### src/rtl/slot_allocator.sv
// slot_allocator: tracks occupancy of NUM_SLOTS buffer slots.
// Each request is granted the lowest-numbered free slot. The downstream
// consumer releases slots by index, and a flush clears every slot at once.
// The busy vector and the free count are registered together, so the
// status outputs always describe the same occupancy state.
module slot_allocator #(
    parameter  int NUM_SLOTS   = 8,
    localparam int INDEX_WIDTH = $clog2(NUM_SLOTS),
    localparam int COUNT_WIDTH = INDEX_WIDTH + 1
) (
    input  logic                   clk,
    input  logic                   rst_n,
    input  logic                   alloc_req_in,
    output logic                   alloc_gnt_out,
    output logic [INDEX_WIDTH-1:0] alloc_index_out,
    input  logic                   release_valid_in,
    input  logic [INDEX_WIDTH-1:0] release_index_in,
    output logic                   release_err_out,
    input  logic                   flush_in,
    output logic [NUM_SLOTS-1:0]   busy_vec_out,
    output logic [COUNT_WIDTH-1:0] free_count_out,
    output logic                   full_out,
    output logic                   empty_out
);

    // Registered state and its next-state values
    logic [NUM_SLOTS-1:0]   busy_q, busy_d;
    logic                   gnt_q, gnt_d;
    logic [INDEX_WIDTH-1:0] index_q, index_d;
    logic                   err_q, err_d;
    logic [COUNT_WIDTH-1:0] free_count_q, free_count_d;
    logic                   full_q, full_d;
    logic                   empty_q, empty_d;

    // Combinational decisions for the current cycle
    logic [INDEX_WIDTH-1:0] sel_idx;
    logic                   any_free;
    logic                   rel_hit;
    logic                   alloc_fire;
    logic                   rel_fire;
    logic                   rel_err;

    // Lowest-set-bit selection on the inverted busy vector; scanning from
    // the top down lets the lowest free slot overwrite any higher one.
    always_comb begin
        // NOTE: every always_comb output gets a default first so no path
        // leaves it unassigned, which would infer a latch.
        sel_idx  = '0;
        any_free = 1'b0;
        for (int i = NUM_SLOTS - 1; i >= 0; i--) begin
            if (!busy_q[i]) begin
                sel_idx  = INDEX_WIDTH'(i);
                any_free = 1'b1;
            end
        end
    end

    // A release is legal only for an in-range slot that is currently busy;
    // indices >= NUM_SLOTS never match any slot and so read as not busy.
    always_comb begin
        rel_hit = 1'b0;
        for (int i = 0; i < NUM_SLOTS; i++) begin
            if (release_index_in == INDEX_WIDTH'(i)) begin
                rel_hit = busy_q[i];
            end
        end
    end

    // Per-cycle actions; flush overrides both alloc and release
    always_comb begin
        alloc_fire = alloc_req_in & any_free & ~flush_in;
        rel_fire   = release_valid_in & rel_hit & ~flush_in;
        rel_err    = release_valid_in & ~rel_hit & ~flush_in;
    end

    // Next-state occupancy. Selection used the pre-release busy_q, so a
    // slot being released this cycle can never also be granted this cycle.
    always_comb begin
        busy_d = busy_q;
        if (flush_in) begin
            busy_d = '0;
        end else begin
            for (int i = 0; i < NUM_SLOTS; i++) begin
                if (alloc_fire && (sel_idx == INDEX_WIDTH'(i))) begin
                    busy_d[i] = 1'b1;
                end
                if (rel_fire && (release_index_in == INDEX_WIDTH'(i))) begin
                    busy_d[i] = 1'b0;
                end
            end
        end
    end

    // Free count tracks next-state busy: -1 per grant, +1 per release
    always_comb begin
        if (flush_in) begin
            free_count_d = COUNT_WIDTH'(NUM_SLOTS);
        end else begin
            free_count_d = free_count_q
                         - COUNT_WIDTH'(alloc_fire)
                         + COUNT_WIDTH'(rel_fire);
        end
        full_d  = (free_count_d == '0);
        empty_d = (free_count_d == COUNT_WIDTH'(NUM_SLOTS));
    end

    // Grant and error pulses; the granted index holds between grants
    always_comb begin
        gnt_d   = alloc_fire;
        index_d = alloc_fire ? sel_idx : index_q;
        err_d   = rel_err;
    end

    // State register with asynchronous reset to the all-free state
    always_ff @(posedge clk or negedge rst_n) begin
        // NOTE: sequential state uses non-blocking assignments so every
        // flop samples the values from before this edge.
        if (!rst_n) begin
            busy_q       <= '0;
            gnt_q        <= 1'b0;
            index_q      <= '0;
            err_q        <= 1'b0;
            free_count_q <= COUNT_WIDTH'(NUM_SLOTS);
            full_q       <= 1'b0;
            empty_q      <= 1'b1;
        end else begin
            busy_q       <= busy_d;
            gnt_q        <= gnt_d;
            index_q      <= index_d;
            err_q        <= err_d;
            free_count_q <= free_count_d;
            full_q       <= full_d;
            empty_q      <= empty_d;
        end
    end

    assign alloc_gnt_out   = gnt_q;
    assign alloc_index_out = index_q;
    assign release_err_out = err_q;
    assign busy_vec_out    = busy_q;
    assign free_count_out  = free_count_q;
    assign full_out        = full_q;
    assign empty_out       = empty_q;

endmodule

### config.mk
export PLATFORM = asap7
export DESIGN_NAME = slot_allocator
export DESIGN_NICKNAME = d
export VERILOG_FILES = /design/src/rtl/slot_allocator.sv
export SDC_FILE = /design/constraint.sdc
export NUM_CORES = 1
export LEC_CHECK = 0
export BUFFER_PORTS_ARGS = -buffer_cell BUFx2_ASAP7_75t_R
export CORE_MARGIN = 0.5
export CORE_UTILIZATION = 50
export CORNER = TC
export DETAILED_ROUTE_END_ITERATION = 12
export PLACE_DENSITY = 0.77
export SETUP_SLACK_MARGIN = 30.0
export SYNTH_ARGS = -nofsm -noshare
export SYNTH_HDL_FRONTEND = slang
export SYNTH_SLANG_ARGS = --single-unit
export TNS_END_PERCENT = 30
### constraint.sdc
# times in ps, capacitances in fF
create_clock -name clk -period 430 [get_ports clk]
set_input_delay 64.5 -clock clk [delete_from_list [all_inputs] [get_ports clk]]
set_output_delay 64.5 -clock clk [all_outputs]
set_load 0.5 [all_outputs]
==> qor.txt, run 1 <==
Status: completed
Worst-path clk slew: 33 ps
CP Max Fanout: 3
WP data required: 461 ps
Clock root cell: BUFx2
CP Launch Type: register
Max Cap Viol: 0
Residual DRC: 0
Leakage: 19.7 nW
Worst-margin pin slew: 86.0 ps
Avg Vias per Cell: 5.96
Cts hold-fix bufs: 0
All-Layer GR Usage: 0.0961
Worst Hold Class: in2async
Number of global-route vias before repair: 1,444
#FFs+latches synth: 19
Ports: 27
Max Freq: 2410 MHz
CTS tree: built
Max clock buf depth: 2
Crit-path slowest cell: DFFASRHQNx1
Netlist cell types: 32
Placed cells: 242
Crit share post-route: 0.965
Cell Chain, Critical Path: BUFx3 > NAND2x1 > OA211x2 > OA211x2 > OR3x2 > AOI21x1 > FAx1 > XNOR2x2 > XNOR2x2 > AND2x2 > AO31x2 > AND3x2
TritonCTS buffer count: 3
Total Wirelength: 360 um
Dpl cell area: 23.8 um^2
First-pass GRT wire length: 609 um
# rows: 22
Post-DR wirelength/cell: 1.41 um
Die Y-Extent: 7.15 um
Post-Route Setup TNS: 0 ps
Via count: 1,520
Total grt overflow: 0
Fin area: 25.0 um^2
Power density over the cells: 4860 mW/mm^2
Worst Path Arrival: 446 ps
GPL Wtd Cong: 0.504
Antenna Cells: 0
Clock Sinks: 19
Share of cells above drive strength 1: 0.408
Clock latency on the worst-skew pair: 46 ps
Largest net degree at the start of global routing: 20
Final ANT Viol Nets: 0
CP Capture Type: register
DR pass1 iterations: 2
Chip width: 7.15 um
Skew final: 3.54 ps
Cells after synthesis: 143
Initial Utilization: 0.523
Crit path largest cell delay: 69 ps
Fin nets: 221
Kind of critical path: reg2reg
Final setup vio count: 0
Final min period: 415 ps
IO buf count: 26
RSZ-0062 raised after global routing: yes
Total core area: 36.2 um^2
Final Hold Fails: 0
Normalized max-slew margin: 0.731
R2r setup slk: 15 ps
Post-DP HPWL: 287 um
CTS HTree Levels: 1
Synth Cell Area: 18.9 um^2
DR iter-0 viols: 66
Non-filler cells, final: 255
Seq/Total Area, Yosys: 0.380
Die ar.: 51.2 um^2
Worst VDD drop: 0.00152 V
Synthesized area per cell: 0.132 um^2
Fillers: 184
Synth Warn #: 1
Final WS setup: 15.3 ps
Syn-to-layout area delta: 32.3%
Fin. max-slew vios: 0
Post-placement setup slack: 4.01 ps
[logic make-up after synthesis]
kind of cell,synth area share
other cells,0.00231
flops,0.380
buf+inv,0.0985
fa+ha+maj,0.0108
xor+xnor,0.0254
simple gates,0.250
compound gates,0.232
[synth_stat cells]
| cell type | number | share of area |
|---|---|---|
| AOI22x1 | 1 | 0.0077 |
| BUFx2 | 1 | 0.0038 |
| AND2x2 | 9 | 0.042 |
| AO211x2 | 1 | 0.012 |
| OA211x2 | 3 | 0.018 |
| AOI21x1 | 5 | 0.031 |
| FAx1 | 1 | 0.011 |
| OR3x1 | 8 | 0.037 |
| INVx2 | 4 | 0.012 |
| AND3x2 | 1 | 0.0054 |
| BUFx3 | 1 | 0.0046 |
| AOI221x1 | 3 | 0.032 |
| OR4x1 | 3 | 0.016 |
| OR2x2 | 3 | 0.014 |
| AO31x2 | 1 | 0.012 |
| DFFASRHQNx1 | 19 | 0.38 |
| AND3x1 | 7 | 0.032 |
| XNOR2x2 | 3 | 0.025 |
| INVx1 | 27 | 0.062 |
| NAND2x1 | 5 | 0.023 |
| BUFx6f | 2 | 0.015 |
| OA21x2 | 4 | 0.022 |
| AND5x1 | 1 | 0.0062 |
| AO21x1 | 9 | 0.042 |
| OAI21x1 | 4 | 0.025 |
| AND5x2 | 1 | 0.015 |
| TIEHIx1 | 1 | 0.0023 |
| OR5x1 | 1 | 0.0062 |
| NAND3x1 | 1 | 0.0085 |
| NOR2x1 | 8 | 0.037 |
| NAND2x2 | 1 | 0.0077 |
| AO221x1 | 4 | 0.031 |
[flip-flops by register name (all words and copies together), names as in the netlist]
name / flops
free_count_out: 4
release_err_out: 1
alloc_gnt_out: 1
alloc_index_out: 3
full_out: 1
busy_vec_out: 8
empty_out: 1
[through the flow]
step           total power (W)   util  hold slack (ps)
2_1_floorplan        0.0000744      -             37.8
3_3_place_gp         0.0000860  0.657             60.0
3_5_place_dp         0.0000867  0.657             59.9
4_1_cts               0.000122  0.691             21.1
5_1_grt               0.000126  0.691             21.0
6_report              0.000122  0.691             21.0
[final timing paths]
path	depth (start not counted)	to	startpoint
min	1	free_count_out[1]	rst_n
max in group asynchronous	1	free_count_out[3]	rst_n
min in group clk	3	release_err_out	release_index_in[2]
min reg2reg	1	alloc_index_out[2]	alloc_index_out[2]
max	12	empty_out	busy_vec_out[5]
max reg2reg	12	empty_out	busy_vec_out[5]
[timing repair]
action,in CTS,in global routing
setup buffers,9,0
pin swaps,9,0
endpoints found under the setup margin,2,2
resized for setup,0,1
hold endpoints to repair,0,0
[layout make-up]
cell class / count / area (um^2) / share of cell area
Clock buffer: 4 / 0.423 / 0.0169
Inverter: 31 / 1.41 / 0.0565
Multi-Input combinational cell: 88 / 9.84 / 0.393
Sequential cell: 19 / 7.20 / 0.288
Tap cell: 44 / 1.28 / 0.0512
Tie cell: 19 / 0.831 / 0.0332
Timing Repair Buffer: 50 / 4.05 / 0.162
[critical path: cells and delay by family, from the launching register on]
kind / cells / cell delay [ps]
AND/OR/NAND/NOR: 4 / 100
adder cells (fa/ha/maj): 1 / 22
XOR/XNOR: 2 / 62
buffers and inverters: 1 / 24
AO/OA/AOI/OAI: 4 / 120
flip-flops: 1 / 69
[layout by cell type (no fill, tap or decap), drive strengths merged]
cell type / n
OR2: 3
AOI221: 3
AO31: 1
OA211: 3
OA21: 4
XNOR2: 3
AND3: 8
OAI21: 4
NAND2: 6
NOR2: 8
AOI21: 5
OR5: 1
FA: 1
AO211: 1
AOI22: 1
AND2: 9
AO221: 4
BUF: 54
AO21: 9
OR4: 3
INV: 31
OR3: 8
TIEHI: 19
NAND3: 1
DFFASRHQN: 19
AND5: 2
[report_power, final]
| part | switching (W) | internal, W |
|---|---|---|
| logic | 0.0000200 | 0.0000235 |
| registers | 0.00000387 | 0.0000411 |
| clock network | 0.0000164 | 0.0000169 |
[layer usage]
| layer | global-route usage | wire (um) | up-vias |
|---|---|---|---|
| M7 | 0 | 0 | - |
| M6 | 0 | 0 | 0 |
| M5 | 0.0293 | 11 | 0 |
| M4 | 0.0201 | 33 | 21 |
| M3 | 0.203 | 193 | 102 |
| M2 | 0.215 | 122 | 803 |
| M1 | - | - | 594 |
(Power assumes the default switching activity.)
==> run 2: changes to the inputs <==
==> constraint.sdc (replaced) <==
# times in ps, capacitances in fF
create_clock -name clk -period 430 [get_ports clk]
set_input_delay 64.5 -clock clk [delete_from_list [all_inputs] [get_ports clk]]
set_output_delay 64.5 -clock clk [all_outputs]
set_load 1 [all_outputs]
==> run 2 against run 1 <==
Power is 5.6% lower. Global-route usage decreased by 0.22 points. Routed wire length rose by 1.1%. Worst setup slack improved by 6.4 ps. Register-to-register slack improved by 6 ps. Design area shrank 1.9%. Count of clock-buffer cells in the layout stayed put. First-iteration DRC count shrank 44%. Combinational power is 2% higher. Sequential cell count unchanged. Largest power group unchanged.
==> qor.txt, run 2 (synthesis gave the netlist of run 1 again) <==
Clock latency on the worst-skew pair: 46 ps (about the same)
Kind of critical path: reg2reg (unchanged)
IO buf count: 26 (unchanged)
Power density over the cells: 4680 mW/mm^2 (was 4860 mW/mm^2)
Status: completed (unchanged)
WL M2: 122 um (unchanged)
WP data required: 460 ps (was 461 ps)
GPL Wtd Cong: 0.529 (was 0.504)
CP Max Fanout: 4 (was 3)
R2r setup slk: 22 ps (was 15 ps)
Post-Route Setup TNS: 0 ps (unchanged)
First-pass GRT wire length: 598 um (was 609 um)
Syn-to-layout area delta: 29.8% (was 32.3%)
Max Cap Viol: 0 (unchanged)
Worst-path clk slew: 32 ps (was 33 ps)
Clock Sinks: 19 (unchanged)
M4 WL: 45 um (was 33 um)
Worst Hold Class: in2async (unchanged)
Final setup vio count: 0 (unchanged)
CTS HTree Levels: 1 (unchanged)
Chip width: 7.15 um (unchanged)
Ports: 27 (unchanged)
Fin nets: 218 (was 221)
Max clock buf depth: 2 (unchanged)
Normalized max-slew margin: 0.742 (was 0.731)
Worst Path Arrival: 439 ps (was 446 ps)
CP Capture Type: register (unchanged)
Clock root cell: BUFx2 (unchanged)
Post-cts resize count: 0 (unchanged)
Worst-margin pin slew: 82.5 ps (was 86.0 ps)
Antenna Cells: 0 (unchanged)
Die Y-Extent: 7.15 um (unchanged)
Fin. max-slew vios: 0 (unchanged)
Residual DRC: 0 (unchanged)
# rows: 22 (unchanged)
Max reg flops: 8 (unchanged)
Commonest non-fill, non-tap cell in the layout: BUFx2 (unchanged)
Number of global-route vias before repair: 1,396 (was 1,444)
Max Freq: 2450 MHz (was 2410 MHz)
All-Layer GR Usage: 0.0939 (was 0.0961)
Critical Path Start: busy_vec_out[4] (was busy_vec_out[5])
DR pass1 iterations: 2 (unchanged)
Final Hold Fails: 0 (unchanged)
TritonCTS buffer count: 3 (unchanged)
Worst VDD drop: 0.00119 V (was 0.00152 V)
Fin area: 24.6 um^2 (was 25.0 um^2)
Crit share post-route: 0.950 (was 0.965)
Reg2Reg Depth: 11 (was 12)
Total core area: 36.2 um^2 (unchanged)
Dpl cell area: 23.7 um^2 (was 23.8 um^2)
Leakage: 18.5 nW (was 19.7 nW)
CP Launch Type: register (unchanged)
Skew final: 3.66 ps (was 3.54 ps)
Reg2reg start: busy_vec_out[4] (was busy_vec_out[5])
Initial Utilization: 0.523 (unchanged)
Commonest non-fill, non-tap cells in the layout: BUFx2, INVx1, BUFx3, DFFASRHQNx1, TIEHIx1 (unchanged)
DR iter-0 viols: 37 (was 66)
Final ANT Viol Nets: 0 (unchanged)
Die ar.: 51.2 um^2 (unchanged)
FF-to-FF End: empty_out (unchanged)
Total grt overflow: 0 (unchanged)
Total Wirelength: 364 um (was 360 um)
Post-DR wirelength/cell: 1.44 um (was 1.41 um)
Share of cells above drive strength 1: 0.394 (was 0.408)
Largest net degree at the start of global routing: 20 (unchanged)
Final min period: 408 ps (was 415 ps)
Post-DP HPWL: 286 um (was 287 um)
RSZ-0062 raised after global routing: yes (unchanged)
Via count: 1,538 (was 1,520)
CTS tree: built (unchanged)
Avg Vias per Cell: 6.10 (was 5.96)
M3 WL post-DR: 186 um (was 193 um)
-- run 2: routing by layer --
metal / part of all wire / GRT usage
M7: 0 / 0
M6: 0 / 0
M5: 0.025 / 0.0249
M4: 0.12 / 0.0176
M3: 0.51 / 0.201
M2: 0.34 / 0.213
-- run 2: cell type report --
type | count | area, um^2
Tap cell | 44 | 1.28
Clock buffer | 4 | 0.292
Fill cell | 198 | 11.7
Tie cell | 19 | 0.831
Timing Repair Buffer | 47 | 3.73
Sequential cell | 19 | 7.20
Inverter | 31 | 1.41
Multi-Input combinational cell | 88 | 9.83
-- run 2: timing repair --
| action | CTS | global route |
|---|---|---|
| endpoints found under the setup margin | 2 | 2 |
| hold buffers | 0 | 0 |
| pin swaps | 8 | 2 |
| cloned | 0 | 0 |
| setup buffers | 6 | 1 |
-- run 2: report_power, final --
group	total, W	internal [W]	switching, W
clock network	0.0000254	0.00000951	0.0000159
registers	0.0000451	0.0000412	0.00000394
logic	0.0000445	0.0000236	0.0000209
total	0.000115	0.0000743	0.0000407
-- run 2: worst max-delay path by stage --
| stage | endpoint | cells after the start |
|---|---|---|
| after floorplan | empty_out | 12 |
| after global placement | empty_out | 12 |
| after detailed placement | empty_out | 12 |
| after CTS | empty_out | 11 |
| after global routing | empty_out | 11 |
| final | empty_out | 11 |
-- run 2: metrics by stage --
step	setup slack, ps	instances	utilization	total power (W)	hold slack, ps
5_1_grt	11.9	252	0.678	0.000119	20.7
4_1_cts	22.7	251	0.676	0.000115	22.9
3_5_place_dp	2.75	241	0.653	0.0000873	59.6
3_3_place_gp	10.4	241	0.653	0.0000865	60.1
6_report	21.7	252	0.678	0.000115	21.2
2_1_floorplan	1.56	161	-	0.0000754	37.8
-- run 2: worst max-delay path, stage by stage, from the launching register on --
cell and delay (ps):
DFFASRHQNx1 80, OR4x1 51, OA21x2 32, NAND2x2 14, OR3x1 29, AOI21x1 17, FAx1 27, XNOR2x2 42
XNOR2x2 30, AND2x2 21, AO31x2 22, AND3x2 27
==> run 3: changes to the inputs <==
--- a/config.mk
+++ b/config.mk
@@ -7,10 +7,10 @@
 export LEC_CHECK = 0
 export BUFFER_PORTS_ARGS = -buffer_cell BUFx2_ASAP7_75t_R
 export CORE_MARGIN = 0.5
-export CORE_UTILIZATION = 50
+export CORE_UTILIZATION = 56
 export CORNER = TC
 export DETAILED_ROUTE_END_ITERATION = 12
-export PLACE_DENSITY = 0.77
+export PLACE_DENSITY = 0.81
 export SETUP_SLACK_MARGIN = 30.0
 export SYNTH_ARGS = -nofsm -noshare
 export SYNTH_HDL_FRONTEND = slang
==> constraint.sdc (replaced) <==
# times in ps, capacitances in fF
create_clock -name clk -period 460 [get_ports clk]
set_input_delay 69 -clock clk [delete_from_list [all_inputs] [get_ports clk]]
set_output_delay 69 -clock clk [all_outputs]
set_load 1 [all_outputs]
==> run 3 against run 2 <==
Worst setup slack gained 17 ps. Global-route usage rose by 1.5 points. First-iteration DRC count decreased by 51%. Highest routed layer unchanged. Critical endpoint unchanged. Die area down 9.3%. Maximum frequency decreased by 3.2%. Non-clock buffer count decreased by 4. Register-to-register slack better by 17 ps. Count of clock-buffer cells in the layout unchanged. Clock skew up 0.99 ps.
==> qor.txt, run 3 (synthesis gave the netlist of run 1 again) <==
Chip width: 6.82 um (was 7.15 um)
CP Launch Type: register (unchanged)
Leakage: 18.3 nW (was 18.5 nW)
DR iter-0 viols: 18 (was 37)
Worst Hold Class: in2async (unchanged)
Die Y-Extent: 6.82 um (was 7.15 um)
Number of global-route vias before repair: 1,368 (was 1,396)
Largest net degree at the start of global routing: 20 (unchanged)
Total core area: 32.5 um^2 (was 36.2 um^2)
Worst Path Arrival: 452 ps (was 439 ps)
FF-to-FF End: empty_out (unchanged)
Clock Sinks: 19 (unchanged)
Worst-path clk slew: 34 ps (was 32 ps)
Worst VDD drop: 0.00259 V (was 0.00119 V)
Final setup vio count: 0 (unchanged)
M3 WL post-DR: 193 um (was 186 um)
Dpl cell area: 23.3 um^2 (was 23.7 um^2)
Max reg flops: 8 (unchanged)
Max Cap Viol: 0 (unchanged)
Total grt overflow: 0 (unchanged)
RSZ-0062 raised after global routing: no (was yes)
Reg2Reg Depth: 12 (was 11)
Share of cells above drive strength 1: 0.387 (was 0.394)
Post-DR wirelength/cell: 1.50 um (was 1.44 um)
Clock latency on the worst-skew pair: 47 ps (was 46 ps)
Post-Route Setup TNS: 0 ps (unchanged)
Crit share post-route: 0.917 (was 0.950)
CTS tree: built (unchanged)
Commonest non-fill, non-tap cells in the layout: BUFx2, INVx1, DFFASRHQNx1, TIEHIx1, BUFx3 (was BUFx2, INVx1, BUFx3, DFFASRHQNx1, TIEHIx1)
Residual DRC: 0 (unchanged)
CP Capture Type: register (unchanged)
Non-filler cells, final: 246 (was 252)
Clock root cell: BUFx2 (unchanged)
Via count: 1,481 (was 1,538)
Worst-margin pin slew: 84.4 ps (was 82.5 ps)
M4 WL: 41 um (was 45 um)
Cts hold-fix bufs: 0 (unchanged)
All-Layer GR Usage: 0.109 (was 0.0939)
Max clock buf depth: 2 (unchanged)
Avg Vias per Cell: 6.02 (was 6.10)
TritonCTS buffer count: 3 (unchanged)
Post-placement setup slack: 16.2 ps (was 2.75 ps)
Crit-path slowest cell: DFFASRHQNx1 (unchanged)
Status: completed (unchanged)
Fin area: 24.2 um^2 (was 24.6 um^2)
Kind of critical path: reg2reg (unchanged)
Syn-to-layout area delta: 27.9% (was 29.8%)
Ports: 27 (unchanged)
Fin nets: 214 (was 218)
Die ar.: 46.4 um^2 (was 51.2 um^2)
WP data required: 490 ps (was 460 ps)
Crit path largest cell delay: 65 ps (was 80 ps)
First-pass GRT wire length: 597 um (was 598 um)
WL M2: 124 um (was 122 um)
Reg2reg start: busy_vec_out[5] (was busy_vec_out[4])
Commonest non-fill, non-tap cell in the layout: BUFx2 (unchanged)
# rows: 21 (was 22)
GPL Wtd Cong: 0.535 (was 0.529)
Total Wirelength: 369 um (was 364 um)
CTS HTree Levels: 1 (unchanged)
IO buf count: 26 (unchanged)
Post-DP HPWL: 302 um (was 286 um)
DR pass1 iterations: 4 (was 2)
Power density over the cells: 4310 mW/mm^2 (was 4680 mW/mm^2)
Final WS setup: 38.3 ps (was 21.7 ps)
Placed cells: 235 (was 241)
Initial Utilization: 0.584 (was 0.523)
Fin. max-slew vios: 0 (unchanged)
Cell Chain, Critical Path: BUFx3 > NAND2x1 > OA211x2 > OA211x2 > OR3x2 > AOI21x1 > FAx1 > XNOR2x2 > XNOR2x2 > AND2x2 > AO31x2 > AND3x2 (was OR4x1 > OA21x2 > NAND2x2 > OR3x1 > AOI21x1 > FAx1 > XNOR2x2 > XNOR2x2 > AND2x2 > AO31x2 > AND3x2)
Final min period: 422 ps (was 408 ps)
Max Freq: 2370 MHz (was 2450 MHz)
CP Max Fanout: 5 (was 4)
R2r setup slk: 38 ps (was 22 ps)
Final Hold Fails: 0 (unchanged)
Final ANT Viol Nets: 0 (unchanged)
Skew final: 4.65 ps (was 3.66 ps)
Antenna Cells: 0 (unchanged)
Normalized max-slew margin: 0.736 (was 0.742)
run 3: worst max path at each step:
stage	from	to	slack, ps	cells past startpoint
after detailed placement	release_index_in[0]	empty_out	16	11
after global routing	busy_vec_out[5]	empty_out	30	12
after floorplan	busy_vec_out[1]	empty_out	30	12
after CTS	busy_vec_out[5]	empty_out	39	12
after global placement	release_index_in[0]	empty_out	25	11
final	busy_vec_out[5]	empty_out	38	12
run 3: worst max-delay path, delay by kind of cell, from the launching register on:
kind | cells | cell delay [ps]
AO/OA/AOI/OAI | 4 | 119
flip-flops | 1 | 65
XOR/XNOR | 2 | 64
buffers and inverters | 1 | 26
adder cells (fa/ha/maj) | 1 | 23
AND/OR/NAND/NOR | 4 | 105
run 3: area by class of cell:
| cell class | instances | area, um^2 |
|---|---|---|
| well taps | 42 | 1.22 |
| tie cells | 19 | 0.831 |
| clock buffers | 4 | 0.292 |
| fillers | 172 | 8.24 |
| flip-flops and latches | 19 | 7.20 |
| inverters | 31 | 1.41 |
| repair buffers | 43 | 3.41 |
| multi-input cells | 88 | 9.84 |
run 3: what timing repair did:
item	4_1_cts	5_1_grt
pin swaps	0	1
endpoints found under the setup margin	2	1
setup buffers	6	1
resized for setup	1	1
run 3: routing by layer:
metal | vias to the layer above | part of all wire | track usage
M7 | - | 0 | 0
M6 | 0 | 0 | 0
M5 | 0 | 0.027 | 0.0290
M4 | 20 | 0.11 | 0.0210
M3 | 96 | 0.52 | 0.238
M2 | 785 | 0.34 | 0.242
M1 | 580 | - | -
run 3: report_power, final:
part            total, W  switching, W  internal [W]
Combinational  0.0000385     0.0000191     0.0000193
Sequential     0.0000420    0.00000356     0.0000385
Clock          0.0000239     0.0000151    0.00000889
Total           0.000104     0.0000378     0.0000667
run 3: per-stage QoR:
step | hold slack (ps) | utilization | power [W]
2_1_floorplan | 42.3 | - | 0.0000705
3_3_place_gp | 60.1 | 0.717 | 0.0000795
3_5_place_dp | 60.6 | 0.717 | 0.0000806
4_1_cts | 27.6 | 0.743 | 0.000104
5_1_grt | 26.8 | 0.746 | 0.000108
6_report | 25.9 | 0.746 | 0.000104
